This design was run with a modified .lib file in place of the original IHP SG13G2 PDK's. Gate delays, capacitances and power were changed (see the excerpt below), so these are not the results of the original IHP SG13G2. The PDK's .lef, .gds and wire RC files are unchanged.

## src/rtl/clock_display_scan.sv

```systemverilog
// Four-digit seven-segment scanner for an hh:mm clock with synchronised, frame-aligned
// input capture, leading-zero blanking on the hours tens digit, and dashes for invalid values.
module clock_display_scan #(
  parameter int CLK_HZ     = 100_000_000,
  parameter int REFRESH_HZ = 1000,
  parameter bit ACTIVE_LOW = 1'b1
) (
  input  logic       clk,
  input  logic       reset,
  input  logic [3:0] hours,
  input  logic [5:0] minutes,
  input  logic       sec_tick,
  output logic [3:0] an,
  output logic [6:0] seg,
  output logic       dp
);

  localparam int DIV   = CLK_HZ / REFRESH_HZ;
  localparam int CNT_W = (DIV > 2) ? $clog2(DIV) : 1;
  localparam logic [CNT_W-1:0] DIV_LAST = CNT_W'(DIV - 1);

  localparam logic [3:0] AN_OFF  = ACTIVE_LOW ? 4'hF  : 4'h0;
  localparam logic [6:0] SEG_OFF = ACTIVE_LOW ? 7'h7F : 7'h00;
  localparam logic       DP_OFF  = ACTIVE_LOW;

  localparam logic [6:0] SEG_DASH  = 7'h40;
  localparam logic [6:0] SEG_BLANK = 7'h00;

  function automatic logic [6:0] digit_code(input logic [3:0] d);
    logic [6:0] code;
    case (d)
      4'd0:    code = 7'h3F;
      4'd1:    code = 7'h06;
      4'd2:    code = 7'h5B;
      4'd3:    code = 7'h4F;
      4'd4:    code = 7'h66;
      4'd5:    code = 7'h6D;
      4'd6:    code = 7'h7D;
      4'd7:    code = 7'h07;
      4'd8:    code = 7'h7F;
      4'd9:    code = 7'h6F;
      default: code = 7'h00;
    endcase
    return code;
  endfunction

  logic [CNT_W-1:0] div_cnt_reg;
  logic [1:0]       idx_reg;
  logic [3:0]       h_sync1_reg, h_sync2_reg, h_hist_reg, shadow_h_reg;
  logic [5:0]       m_sync1_reg, m_sync2_reg, m_hist_reg, shadow_m_reg;
  logic             colon_reg;
  logic [3:0]       an_reg;
  logic [6:0]       seg_reg;
  logic             dp_reg;

  logic digit_adv;
  logic frame_end;

  assign digit_adv = (div_cnt_reg == DIV_LAST);
  assign frame_end = digit_adv && (idx_reg == 2'd3);

  // Scan timing and colon
  always_ff @(posedge clk or posedge reset) begin
    if (reset) begin
      div_cnt_reg <= '0;
      idx_reg     <= 2'd0;
      colon_reg   <= 1'b1;
    end else begin
      if (digit_adv) begin
        div_cnt_reg <= '0;
        idx_reg     <= idx_reg + 2'd1;
      end else begin
        div_cnt_reg <= div_cnt_reg + CNT_W'(1);
      end
      if (sec_tick)
        colon_reg <= ~colon_reg;
    end
  end

  // Shadows only accept a value seen identically on two consecutive cycles, so a
  // synchroniser catching an input mid-transition can never reach the display.
  always_ff @(posedge clk or posedge reset) begin
    if (reset) begin
      h_sync1_reg  <= 4'd12;
      h_sync2_reg  <= 4'd12;
      h_hist_reg   <= 4'd12;
      m_sync1_reg  <= 6'd0;
      m_sync2_reg  <= 6'd0;
      m_hist_reg   <= 6'd0;
      shadow_h_reg <= 4'd12;
      shadow_m_reg <= 6'd0;
    end else begin
      h_sync1_reg <= hours;
      h_sync2_reg <= h_sync1_reg;
      h_hist_reg  <= h_sync2_reg;
      m_sync1_reg <= minutes;
      m_sync2_reg <= m_sync1_reg;
      m_hist_reg  <= m_sync2_reg;
      if (frame_end && (h_sync2_reg == h_hist_reg))
        shadow_h_reg <= h_sync2_reg;
      if (frame_end && (m_sync2_reg == m_hist_reg))
        shadow_m_reg <= m_sync2_reg;
    end
  end

  logic       h_valid, m_valid;
  logic [3:0] m_ones, m_tens, h_ones;
  logic [6:0] seg_hi_next;
  logic [3:0] an_hi_next;
  logic       dp_hi_next;

  assign h_valid = (shadow_h_reg != 4'd0) && (shadow_h_reg <= 4'd12);
  assign m_valid = (shadow_m_reg <= 6'd59);
  assign m_ones  = 4'(shadow_m_reg % 6'd10);
  assign m_tens  = 4'(shadow_m_reg / 6'd10);
  assign h_ones  = shadow_h_reg % 4'd10;

  always_comb begin
    seg_hi_next = SEG_BLANK;
    case (idx_reg)
      2'd0: seg_hi_next = m_valid ? digit_code(m_ones) : SEG_DASH;
      2'd1: seg_hi_next = m_valid ? digit_code(m_tens) : SEG_DASH;
      2'd2: seg_hi_next = h_valid ? digit_code(h_ones) : SEG_DASH;
      2'd3: begin
        if (!h_valid)
          seg_hi_next = SEG_DASH;
        else if (shadow_h_reg >= 4'd10)
          seg_hi_next = digit_code(4'd1);
        else
          seg_hi_next = SEG_BLANK;
      end
      default: seg_hi_next = SEG_BLANK;
    endcase
  end

  genvar gi;
  generate
    for (gi = 0; gi < 4; gi++) begin : g_anode
      assign an_hi_next[gi] = (idx_reg == 2'(gi));
    end
  endgenerate

  assign dp_hi_next = (idx_reg == 2'd2) && colon_reg;

  // Polarity is applied here so an, seg and dp switch on the same edge.
  always_ff @(posedge clk or posedge reset) begin
    if (reset) begin
      an_reg  <= AN_OFF;
      seg_reg <= SEG_OFF;
      dp_reg  <= DP_OFF;
    end else begin
      an_reg  <= ACTIVE_LOW ? ~an_hi_next  : an_hi_next;
      seg_reg <= ACTIVE_LOW ? ~seg_hi_next : seg_hi_next;
      dp_reg  <= ACTIVE_LOW ? ~dp_hi_next  : dp_hi_next;
    end
  end

  assign an  = an_reg;
  assign seg = seg_reg;
  assign dp  = dp_reg;

endmodule

```

## config.mk

```make
export PLATFORM = ihp-sg13g2
export DESIGN_NAME = clock_display_scan
export DESIGN_NICKNAME = d
export VERILOG_FILES = /design/src/rtl/clock_display_scan.sv
export SDC_FILE = /design/constraint.sdc
export NUM_CORES = 1
export LEC_CHECK = 0
export BUFFER_PORTS_ARGS = -buffer_cell sg13g2_buf_1
export CAP_MARGIN = 40
export CORE_UTILIZATION = 30
export DETAILED_ROUTE_END_ITERATION = 10
export LIB_FILES = /design/modified/sg13g2_stdcell_typ_1p20V_25C.lib
export PLACE_DENSITY = 0.52
export SETUP_SLACK_MARGIN = 0.4
export SLEW_MARGIN = 5
export SYNTH_ARGS = -nofsm -noshare
export SYNTH_HDL_FRONTEND = slang
export SYNTH_SLANG_ARGS = --single-unit
```

## constraint.sdc

```tcl
create_clock -name clk -period 3.5 [get_ports clk]
set_input_delay 0.7 -clock clk [delete_from_list [all_inputs] [get_ports clk]]
set_output_delay 0.7 -clock clk [all_outputs]
set_load 0.005 [all_outputs]
```

## ihp-sg13g2_excerpts/config.mk

```make
# Excerpt of ihp-sg13g2/config.mk
# A value set with ?= is a default, which the design's own settings replace.
export DONT_USE_CELLS += \
sg13g2_lgcp_1 \
sg13g2_sighold \
sg13g2_slgcp_1 \
sg13g2_dfrbp_2
export MIN_ROUTING_LAYER    ?= Metal2
export MAX_ROUTING_LAYER    ?= Metal5
```

## ihp-sg13g2_excerpts/tech.lef

```lef
# Excerpt of ihp-sg13g2/lef/sg13g2_tech.lef
LAYER Metal2
  TYPE ROUTING ;
  DIRECTION VERTICAL ;
  PITCH 0.48 ;
  WIDTH 0.20 ;
END Metal2
LAYER Metal3
  TYPE ROUTING ;
  DIRECTION HORIZONTAL ;
  PITCH 0.42 ;
  WIDTH 0.20 ;
END Metal3
LAYER Metal4
  TYPE ROUTING ;
  DIRECTION VERTICAL ;
  PITCH 0.48 ;
  WIDTH 0.20 ;
END Metal4
LAYER Metal5
  TYPE ROUTING ;
  DIRECTION HORIZONTAL ;
  PITCH 0.42 ;
  WIDTH 0.20 ;
END Metal5
# Excerpt of ihp-sg13g2/lef/sg13g2_stdcell.lef
SITE CoreSite
  CLASS CORE ;
  SIZE 0.48 BY 3.78 ;
END CoreSite
```

## ihp-sg13g2_excerpts/setRC.tcl

```tcl
# Excerpt of ihp-sg13g2/setRC.tcl
# kohm/um and pF/um, for estimates until the routed wires are extracted.
set_layer_rc -layer Metal2 -resistance 2.53519E-03 -capacitance 1.69121E-04
set_layer_rc -layer Metal3 -resistance 1.54329E-03 -capacitance 1.82832E-04
set_layer_rc -layer Metal4 -resistance 6.31424E-04 -capacitance 1.66454E-04
set_layer_rc -layer Metal5 -resistance 6.84051E-04 -capacitance 8.57431E-05
set_wire_rc -signal -resistance 2.07259E-03 -capacitance 1.73072E-04
set_wire_rc -clock -resistance 2.48603E-03 -capacitance 1.44812E-04
```

## ihp-sg13g2_excerpts/modified/cells.lib

```liberty
/* modified .lib: these are not the original PDK's values */
/* Excerpt of the modified library that the flow read. Cells: for some kinds of gate, the type with
   the most instances after synthesis. Some cells of the worst setup path after synthesis are
   included. Some of that path's arcs have their delay table, with only the index points near the
   path's slews and loads. Of an arc's conditions, only those that set its delay on the path are
   kept. The other tables are samples, cut to their first index points. Other cells, attributes and
   tables are omitted. */
/* /design/modified/sg13g2_stdcell_typ_1p20V_25C.lib (modified) */
library (sg13g2_stdcell_typ_1p20V_25C) {
  delay_model : table_lookup;
  capacitive_load_unit (1,pf);
  leakage_power_unit : "1pW";
  time_unit : "1ns";
  voltage_unit : "1V";
  nom_voltage : 1.2;
  power_lut_template (POWER_7x7ds1) {
    variable_1 : input_transition_time;
    variable_2 : total_output_net_capacitance;
  }
  lu_table_template (TIMING_DELAY_7x7ds1) {
    variable_1 : input_net_transition;
    variable_2 : total_output_net_capacitance;
  }
  power_lut_template (passive_POWER_7x1ds1) {
    variable_1 : input_transition_time;
  }
  cell (sg13g2_a21oi_1) {
    area : 9.072;
    cell_leakage_power : 116.767;
    pin (Y) {
      direction : "output";
      function : "!((A1*A2)+B1)";
      max_capacitance : 0.3;
      timing () {
        related_pin : "A1";
        timing_sense : negative_unate;
        timing_type : combinational;
        cell_rise (TIMING_DELAY_7x7ds1) {
          index_1 ("0.0186, 0.0966");
          index_2 ("0.001, 0.0234");
          values ( \
            "0.041281, 0.157259", \
            "0.0639301, 0.185823" \
          );
        }
      }
    }
    pin (A1) {
      direction : "input";
      capacitance : 0.00244128;
      rise_capacitance : 0.0024186;
      fall_capacitance : 0.00246396;
    }
    pin (A2) {
      direction : "input";
      capacitance : 0.00247009;
      rise_capacitance : 0.00250761;
      fall_capacitance : 0.00243256;
    }
    pin (B1) {
      direction : "input";
      capacitance : 0.00233141;
      rise_capacitance : 0.00238853;
      fall_capacitance : 0.00227431;
    }
  }
  cell (sg13g2_and2_1) {
    area : 9.072;
    cell_leakage_power : 83.9421;
    pin (X) {
      direction : "output";
      function : "(A*B)";
      max_capacitance : 0.3;
      timing () {
        related_pin : "A";
        timing_sense : positive_unate;
        timing_type : combinational;
        cell_rise (TIMING_DELAY_7x7ds1) {
          index_1 ("0.0186, 0.0966, 0.174");
          index_2 ("0.001, 0.0234, 0.039");
          values ( \
            "0.0338117, 0.0688918, 0.0911804", \
            "0.0502285, 0.085805, 0.108055", \
            "0.0610016, 0.0969995, 0.119364" \
          );
        }
      }
    }
    pin (A) {
      direction : "input";
      capacitance : 0.00274596;
      rise_capacitance : 0.00274792;
      fall_capacitance : 0.002744;
    }
    pin (B) {
      direction : "input";
      capacitance : 0.00273901;
      rise_capacitance : 0.00279666;
      fall_capacitance : 0.00268136;
    }
  }
  cell (sg13g2_buf_1) {
    area : 7.2576;
    cell_leakage_power : 124.658;
    pin (X) {
      direction : "output";
      function : "A";
      max_capacitance : 0.3;
      timing () {
        related_pin : "A";
        timing_sense : positive_unate;
        timing_type : combinational;
        cell_rise (TIMING_DELAY_7x7ds1) {
          index_1 ("0.0186, 0.0966");
          index_2 ("0.001, 0.0234");
          values ( \
            "0.0397607, 0.092252", \
            "0.0663794, 0.119382" \
          );
        }
      }
    }
    pin (A) {
      direction : "input";
      capacitance : 0.00244446;
      rise_capacitance : 0.00247615;
      fall_capacitance : 0.00241277;
    }
  }
  cell (sg13g2_dfrbpq_1) {
    area : 48.9888;
    cell_leakage_power : 566.673;
    pin (Q) {
      direction : "output";
      function : "IQ";
      max_capacitance : 0.3;
      timing () {
        related_pin : "CLK";
        timing_sense : non_unate;
        timing_type : rising_edge;
        cell_fall (TIMING_DELAY_7x7ds1) {
          index_1 ("0.0186, 0.0966");
          index_2 ("0.001, 0.0234");
          values ( \
            "0.114171, 0.154747", \
            "0.142002, 0.182671" \
          );
        }
      }
    }
    pin (CLK) {
      direction : "input";
      capacitance : 0.00304665;
      rise_capacitance : 0.00326629;
      fall_capacitance : 0.0027904;
      internal_power () {
        rise_power (passive_POWER_7x1ds1) {
          index_1 ("0.0186, 0.0966, 0.174");
          values ( \
            "0.0135876, 0.0131124, 0.0131449" \
          );
        }
      }
    }
    pin (D) {
      direction : "input";
      capacitance : 0.00156158;
      rise_capacitance : 0.00155048;
      fall_capacitance : 0.00157269;
    }
    pin (RESET_B) {
      direction : "input";
      capacitance : 0.00559533;
      rise_capacitance : 0.00560625;
      fall_capacitance : 0.00558622;
    }
    ff (IQ,IQN) {
      clear : "RESET_B'";
      clocked_on : "CLK";
      next_state : "D";
    }
  }
  cell (sg13g2_inv_1) {
    area : 5.4432;
    cell_leakage_power : 65.5233;
    pin (Y) {
      direction : "output";
      function : "!(A)";
      max_capacitance : 0.3;
      timing () {
        related_pin : "A";
        timing_sense : negative_unate;
        timing_type : combinational;
        cell_rise (TIMING_DELAY_7x7ds1) {
          index_1 ("0.0186, 0.0966, 0.174");
          index_2 ("0.001, 0.0234, 0.039");
          values ( \
            "0.0129558, 0.053485, 0.0807263", \
            "0.025095, 0.0802488, 0.108575", \
            "0.0311594, 0.101449, 0.133079" \
          );
        }
      }
    }
    pin (A) {
      direction : "input";
      capacitance : 0.0025807;
      rise_capacitance : 0.00262728;
      fall_capacitance : 0.00253414;
    }
  }
  cell (sg13g2_mux2_1) {
    area : 18.144;
    cell_leakage_power : 206.925;
    pin (X) {
      direction : "output";
      function : "(!S*A0)+(S*A1)";
      max_capacitance : 0.3;
      timing () {
        related_pin : "S";
        timing_sense : negative_unate;
        timing_type : combinational;
        when : "(A0 * !A1)";
        cell_fall (TIMING_DELAY_7x7ds1) {
          index_1 ("0.0966, 0.174, 0.3294");
          index_2 ("0.001, 0.0234");
          values ( \
            "0.130714, 0.180878", \
            "0.146882, 0.196956", \
            "0.170074, 0.22022" \
          );
        }
      }
      internal_power () {
        related_pin : "S";
        rise_power (POWER_7x7ds1) {
          index_1 ("0.0186, 0.0966");
          index_2 ("0.001, 0.0234, 0.039");
          values ( \
            "0.0119813, 0.0124837, 0.01252", \
            "0.0118608, 0.0123377, 0.0124148" \
          );
        }
      }
    }
    pin (A0) {
      direction : "input";
      capacitance : 0.00294738;
      rise_capacitance : 0.00299239;
      fall_capacitance : 0.00290236;
    }
    pin (A1) {
      direction : "input";
      capacitance : 0.00305769;
      rise_capacitance : 0.00310251;
      fall_capacitance : 0.00301286;
    }
    pin (S) {
      direction : "input";
      capacitance : 0.00535333;
      rise_capacitance : 0.00540239;
      fall_capacitance : 0.00530427;
    }
  }
  cell (sg13g2_nand2_1) {
    area : 7.2576;
    cell_leakage_power : 56.0595;
    pin (Y) {
      direction : "output";
      function : "!(A*B)";
      max_capacitance : 0.3;
    }
    pin (A) {
      direction : "input";
      capacitance : 0.00323224;
      rise_capacitance : 0.00327896;
      fall_capacitance : 0.00318553;
    }
    pin (B) {
      direction : "input";
      capacitance : 0.00333549;
      rise_capacitance : 0.00346755;
      fall_capacitance : 0.00320342;
    }
  }
  cell (sg13g2_nand3_1) {
    area : 9.072;
    pin (Y) {
      direction : "output";
      function : "!(A*B*C)";
      max_capacitance : 0.3;
      timing () {
        related_pin : "C";
        timing_sense : negative_unate;
        timing_type : combinational;
        cell_fall (TIMING_DELAY_7x7ds1) {
          index_1 ("0.0966, 0.174");
          index_2 ("0.001, 0.0234");
          values ( \
            "0.0688011, 0.185723", \
            "0.0829079, 0.207652" \
          );
        }
      }
    }
    pin (A) {
      direction : "input";
      capacitance : 0.00322534;
      rise_capacitance : 0.00326563;
      fall_capacitance : 0.00318506;
    }
    pin (B) {
      direction : "input";
      capacitance : 0.00337063;
      rise_capacitance : 0.0034887;
      fall_capacitance : 0.00325256;
    }
    pin (C) {
      direction : "input";
      capacitance : 0.00333667;
      rise_capacitance : 0.00347228;
      fall_capacitance : 0.00320106;
    }
  }
  cell (sg13g2_nor2_1) {
    area : 7.2576;
    cell_leakage_power : 75.4604;
    pin (Y) {
      direction : "output";
      function : "!(A+B)";
      max_capacitance : 0.3;
    }
    pin (A) {
      direction : "input";
      capacitance : 0.00301027;
      rise_capacitance : 0.00298206;
      fall_capacitance : 0.00303849;
    }
    pin (B) {
      direction : "input";
      capacitance : 0.00288987;
      rise_capacitance : 0.00296284;
      fall_capacitance : 0.00281689;
    }
  }
  cell (sg13g2_nor4_2) {
    area : 21.7728;
    pin (Y) {
      direction : "output";
      function : "!(A+B+C+D)";
      max_capacitance : 0.6;
      timing () {
        related_pin : "B";
        timing_sense : negative_unate;
        timing_type : combinational;
        cell_rise (TIMING_DELAY_7x7ds1) {
          index_1 ("0.0186, 0.0966, 0.174");
          index_2 ("0.001, 0.0468");
          values ( \
            "0.0915057, 0.32784", \
            "0.113324, 0.350801", \
            "0.127524, 0.369062" \
          );
        }
      }
      timing () {
        related_pin : "D";
        timing_sense : negative_unate;
        timing_type : combinational;
        cell_rise (TIMING_DELAY_7x7ds1) {
          index_1 ("0.0186, 0.0966, 0.174");
          index_2 ("0.001, 0.0468");
          values ( \
            "0.0535487, 0.292326", \
            "0.074422, 0.314357", \
            "0.0897926, 0.337839" \
          );
        }
      }
    }
    pin (A) {
      direction : "input";
      capacitance : 0.00570129;
      rise_capacitance : 0.00563543;
      fall_capacitance : 0.00576715;
    }
    pin (B) {
      direction : "input";
      capacitance : 0.00565999;
      rise_capacitance : 0.00564281;
      fall_capacitance : 0.00567715;
    }
    pin (C) {
      direction : "input";
      capacitance : 0.00561534;
      rise_capacitance : 0.00564315;
      fall_capacitance : 0.00558753;
    }
    pin (D) {
      direction : "input";
      capacitance : 0.00547863;
      rise_capacitance : 0.00566149;
      fall_capacitance : 0.00529577;
    }
  }
  cell (sg13g2_o21ai_1) {
    area : 9.072;
    cell_leakage_power : 108.91;
    pin (Y) {
      direction : "output";
      function : "!((A1+A2)*B1)";
      max_capacitance : 0.3;
      timing () {
        related_pin : "A1";
        timing_sense : negative_unate;
        timing_type : combinational;
        cell_rise (TIMING_DELAY_7x7ds1) {
          index_1 ("0.0186, 0.0966, 0.174");
          index_2 ("0.001, 0.0234, 0.039");
          values ( \
            "0.035426, 0.118522, 0.175422", \
            "0.0505346, 0.135697, 0.192746", \
            "0.0603585, 0.150395, 0.207653" \
          );
        }
      }
    }
    pin (A1) {
      direction : "input";
      capacitance : 0.00246123;
      rise_capacitance : 0.00252885;
      fall_capacitance : 0.00239361;
    }
    pin (A2) {
      direction : "input";
      capacitance : 0.00243864;
      rise_capacitance : 0.0025751;
      fall_capacitance : 0.00230217;
    }
    pin (B1) {
      direction : "input";
      capacitance : 0.00234303;
      rise_capacitance : 0.00240872;
      fall_capacitance : 0.00227734;
    }
  }
  cell (sg13g2_or2_1) {
    area : 9.072;
    cell_leakage_power : 105.703;
    pin (X) {
      direction : "output";
      function : "(A+B)";
      max_capacitance : 0.3;
      timing () {
        related_pin : "A";
        timing_sense : positive_unate;
        timing_type : combinational;
        cell_rise (TIMING_DELAY_7x7ds1) {
          index_1 ("0.0186, 0.0966");
          index_2 ("0.001, 0.0234, 0.039");
          values ( \
            "0.0326927, 0.0709578, 0.0961489", \
            "0.0542476, 0.0928162, 0.118038" \
          );
        }
      }
    }
    pin (A) {
      direction : "input";
      capacitance : 0.00261688;
      rise_capacitance : 0.00260686;
      fall_capacitance : 0.00262688;
    }
    pin (B) {
      direction : "input";
      capacitance : 0.00243495;
      rise_capacitance : 0.0024899;
      fall_capacitance : 0.00237999;
    }
  }
  cell (sg13g2_xnor2_1) {
    area : 14.5152;
    cell_leakage_power : 181.133;
    pin (Y) {
      direction : "output";
      function : "!(A^B)";
      max_capacitance : 0.3;
      timing () {
        related_pin : "A";
        timing_sense : non_unate;
        timing_type : combinational;
        cell_rise (TIMING_DELAY_7x7ds1) {
          index_1 ("0.0186, 0.0966, 0.174");
          index_2 ("0.001, 0.0234");
          values ( \
            "0.0304618, 0.104392", \
            "0.0458852, 0.122406", \
            "0.0554664, 0.137966" \
          );
        }
      }
      internal_power () {
        related_pin : "B";
        rise_power (POWER_7x7ds1) {
          index_1 ("0.0186, 0.0966, 0.174");
          index_2 ("0.001, 0.0234");
          values ( \
            "0.00882967, 0.00879298", \
            "0.00845539, 0.00863038", \
            "0.00846159, 0.00864586" \
          );
        }
      }
    }
    pin (A) {
      direction : "input";
      capacitance : 0.00590288;
      rise_capacitance : 0.00593773;
      fall_capacitance : 0.00586803;
    }
    pin (B) {
      direction : "input";
      capacitance : 0.00534273;
      rise_capacitance : 0.00536509;
      fall_capacitance : 0.00532036;
    }
  }
}
```

(results with the modified .lib)
# The excerpt's cells in the synthesized netlist
# synth_cell_usage
cell_type,n,total_area_um2
dfrbpq_1,72,3527.2
inv_1,29,157.9
xnor2_1,21,304.8
o21ai_1,21,190.5
nand2_1,21,152.4
nor2_1,21,152.4
nand3_1,20,181.4
mux2_1,13,235.9
buf_1,13,94.3
a21oi_1,11,99.8
and2_1,9,81.6
nor4_2,5,108.9
or2_1,3,27.2
types not in the excerpt (17),91,1021.1
all cells,350,6335.5

# Worst setup path after synthesis, arc by arc
# Ideal clock, no wire load.
# synth_path_start
kind,register to register
launch_clk_at_ns,0.0000
# synth_path_arcs
cell_type,pins,edges,input_slew_ns,load_pF,cell_delay_ns
dfrbpq_1,CLK->Q,rise->fall,0.0000,0.0211,0.1439
nor4_2,B->Y,fall->rise,0.0533,0.0062,0.1283
nand3_1,C->Y,rise->fall,0.1001,0.0141,0.1380
nor4_2,D->Y,fall->rise,0.1205,0.0324,0.2454
mux2_1,S->X,rise->fall,0.2843,0.0016,0.1646
# synth_capture
t_arrival_ns,0.8202
t_required_ns,3.4116
slack_ns,2.5914

(results with the modified .lib)
==> results by group <==
Clock tree
  – Deepest clock path buffer count: 2
  – Clock buffer count from CTS: 17
  – Resized cells post-CTS: 0
  – Post-CTS Setup Bufs: 0
  – H-tree Lvls: 4
  – Clock Sinks: 72
  – Clk Latency, worst-skew pair: 0.23 ns
  – Count of hold-fix buffers inserted at cts: 0
  – Worst-path clk slew: 0.02 ns
  – Clock Tree Root: buf_8
  – TritonCTS clock tree: done

Worst hold path
  – Hold crit path type: reg -> reg

Power and ir drop
  – Pwr dens: 299 nW/um^2
  – Clock share of power: 36.9%
  – Comb pwr share: 1.1%
  – Static leakage: 552 nW
  – Switching share of total power: 14.2%
  – Cell-internal power: 1.91 mW
  – Sw power: 0.315 mW
  – Sequential share of power: 61.9%
  – Worst VDD drop: 15.2 mV

Timing
  – RSZ-0062 raised after global routing: false
  – Total negative slack: 0 ns
  – Final hold violation count: 0
  – Pins Over Slew Limit: 0
  – Rel. slew slack: 85.6%
  – Worst Max-Slew Pin Slew: 0.361 ns
  – Max-fanout violation count: 1
  – Crit path time final: 1.26 ns
  – Achievable frequency: 791 MHz
  – Endpoints failing setup: 0
  – Worst Skew: 0.00379 ns
  – Period utilization: 36.1%

Global routing
  – Largest net degree at the start of global routing: 17
  – Most crowded layer after global routing: Metal2
  – Initial antenna violation count: 0
  – Overall routing resource usage: 4.30%
  – First-pass GRT wire length: 16100 um
  – Metal2 Use GR: 10.7%
  – Vias in the first global route: 2649
  – Gr ovfl total: 0
  – Metal3 usage: 6.90%
  – Metal4 Usage GRT: 0%

Placement
  – Port Buffers: 24
  – Cells after DPL: 387
  – Post-DP HPWL: 7430 um
  – Global placer's final weighted congestion: 0.473

Worst setup path
  – Delay-heaviest family, CP: buffers and inverters
  – CP max stage cell: buf_1
  – CP dominant cell by count: buf_1
  – Buf+Inv Stages, Crit Path: 5
  – Worst Setup Start Kind: primary input
  – Crit-path max FO: 8
  – Critical path cell sequence: buf_1 > inv_1 > buf_1 > buf_1 > buf_1
  – CP endpoint kind: asynchronous set/reset pin
  – CP required: 3.60 ns
  – Kind of critical path: in -> async
  – Worst EP arrival: 1.37 ns
  – Critical Path Max Stage Delay: 0.21 ns

Flow run
  – Max-cap violations: 0

Layout
  – P&R area growth vs syn: 17.1%
  – NumNets Final: 419
  – Largest register FFs: 17
  – Ratio of cells with drive above 1 in the final layout: 8.01%
  – Fillers: 1335
  – Post-route non-filler standard cell count: 412
  – Ant diodes: 0

Floorplanning
  – Starting density of the core: 30.4%
  – # IOs: 25
  – Die Y: 180 um
  – Row cnt: 38
  – Area of the die: 32500 um^2
  – Core area: 20800 um^2
  – Die extent in x: 180 um
  – N_taps: 0

Synth
  – #FFs+latches synth: 72
  – Synthesized area: 6340 um^2
  – Area contributors post-synth: dfrbpq_1 56%, xnor2_1 4.8%, mux2_1 3.7%
  – Post-synth top area cell: dfrbpq_1
  – Gate Count Post-Synth: 350
  – Synth Warn #: 1
  – Top cell type's share of synthesized area: 55.7%
  – Sequential share of the synthesized area: 55.7%
  – Synth cell types: 30
  – Syn Nets: 363
  – Avg Cell Area, Syn: 18.1 um^2

Drt
  – Final antenna-violating net count: 0
  – First drt pass iteration count: 4
  – WL/cell: 23.7 um
  – DRT Wirelength: 9770 um
  – Routed vias: 2539
  – Vias/cell: 6.16
  – Drt drc: 0
  – Initial DRC count: 152

Status
  – Failing checks: fanout limit
  – Status: complete, but fails checks
Yosys cell counts:
| cell type | number |
|---|---|
| nand2b_1 | 12 |
| inv_4 | 1 |
| nor3_2 | 2 |
| nor4_1 | 3 |
| dfrbpq_1 | 72 |
| nand3b_1 | 1 |
| xnor2_1 | 21 |
| nand3_1 | 20 |
| buf_2 | 3 |
| or3_1 | 1 |
| nor2_1 | 21 |
| inv_1 | 29 |
| mux2_1 | 13 |
| a21o_1 | 4 |
| buf_1 | 13 |
| nand2_1 | 21 |
| or4_1 | 1 |
| nor2b_1 | 15 |
| or2_1 | 3 |
| and2_1 | 9 |
| and3_1 | 2 |
| xor2_1 | 10 |
| a22oi_1 | 10 |
| a21oi_1 | 11 |
| and4_1 | 4 |
| o21ai_1 | 21 |
| nor4_2 | 5 |
| nor3_1 | 7 |
| a221oi_1 | 5 |
| nand4_1 | 10 |
worst reg2reg max path: stages, from the launching register on:
cell and delay (ns):
dfrbpq_1 0.13, buf_1 0.12, buf_1 0.14, buf_1 0.12, nor2b_1 0.07, nor4_1 0.12
nor2b_1 0.07, a221oi_1 0.16, nand4_1 0.09
worst paths after layout:
| check | start | to | slack [ns] | cells after the start |
|---|---|---|---|---|
| worst max-delay path | reset | shadow_m_reg[0]$_DFFE_PP0P_ | 2.24 | 5 |
| worst min-delay path | h_sync1_reg[1]$_DFF_PP0_ | h_sync2_reg[1]$_DFF_PP0_ | 0.14 | 0 |
| worst max register to register | shadow_m_reg[3]$_DFFE_PP0P_ | seg[0]$_DFF_PP1_ | 2.37 | 8 |
| worst min register to register | h_sync1_reg[1]$_DFF_PP0_ | h_sync2_reg[1]$_DFF_PP0_ | 0.14 | 0 |
| max in group clk | shadow_m_reg[3]$_DFFE_PP0P_ | seg[0]$_DFF_PP1_ | 2.37 | 8 |
| min in group asynchronous | reset | div_cnt_reg[8]$_DFF_PP0_ | 0.70 | 2 |
routing by layer:
metal | vias up | wire length [um]
Metal1 | 1371 | -
Metal2 | 1120 | 5150
Metal3 | 48 | 4380
Metal4 | 0 | 238
Metal5 | - | 0
per-stage QoR:
stage	total power [mW]	hold slack (ns)	cell area (um^2)	setup WS, ns	utilization [%]
2_1_floorplan	1.40	0.135	6340	1.82	-
3_3_place_gp	1.41	0.136	6600	2.01	31.7
3_5_place_dp	1.41	0.136	6600	1.98	31.7
4_1_cts	2.24	0.136	7420	2.23	35.6
5_1_grt	2.28	0.134	7420	2.17	35.6
6_report	2.22	0.138	7420	2.24	35.6
area by class of cell:
class	count	area (um^2)	share of cell area, %
flip-flops and latches	72	3530	47.5
repair buffers	53	385	5.18
multi-input cells	232	2520	33.9
clock buffers	25	822	11.1
inverters	30	169	2.27
cell usage in the layout (no fill, tap or decap):
cell type	netlist	routed
nor3_2	2	2
mux2_1	13	13
xnor2_1	21	21
nand2b_1	12	12
a21oi_1	11	11
xor2_1	10	10
nor4_2	5	5
nand3_1	20	20
nand3b_1	1	1
a221oi_1	5	5
buf_2	3	8
and2_1	9	9
nor2b_1	15	15
nor3_1	7	7
and4_1	4	4
or3_1	1	1
o21ai_1	21	21
a22oi_1	10	10
buf_16	0	16
buf_1	13	53
or2_1	3	3
nand4_1	10	10
inv_4	1	1
inv_1	29	29
buf_8	0	1
or4_1	1	1
dfrbpq_1	72	72
nand2_1	21	21
and3_1	2	2
nor4_1	3	3
a21o_1	4	4
nor2_1	21	21
kinds of logic (layout without fill, tap and decap cells):
family / after synthesis / after routing / share of synthesized area [%]
AO/OA/AOI/OAI: 51 / 51 / 8.24
AND/OR/NAND/NOR: 137 / 137 / 20.7
flip-flops: 72 / 72 / 55.7
XOR/XNOR: 31 / 31 / 7.10
buffers and inverters: 46 / 108 / 4.58
multiplexers: 13 / 13 / 3.72
power by group through the flow:
| stage | Sequential (mW) | Clock, mW | Combinational, mW |
|---|---|---|---|
| after floorplan | 1.38 | 0 | 0.0178 |
| after global placement | 1.38 | 0 | 0.0250 |
| after detailed placement | 1.38 | 0 | 0.0256 |
| after CTS | 1.38 | 0.838 | 0.0259 |
| after global routing | 1.38 | 0.873 | 0.0286 |
| final | 1.38 | 0.820 | 0.0255 |
(Power assumes the default switching activity.)
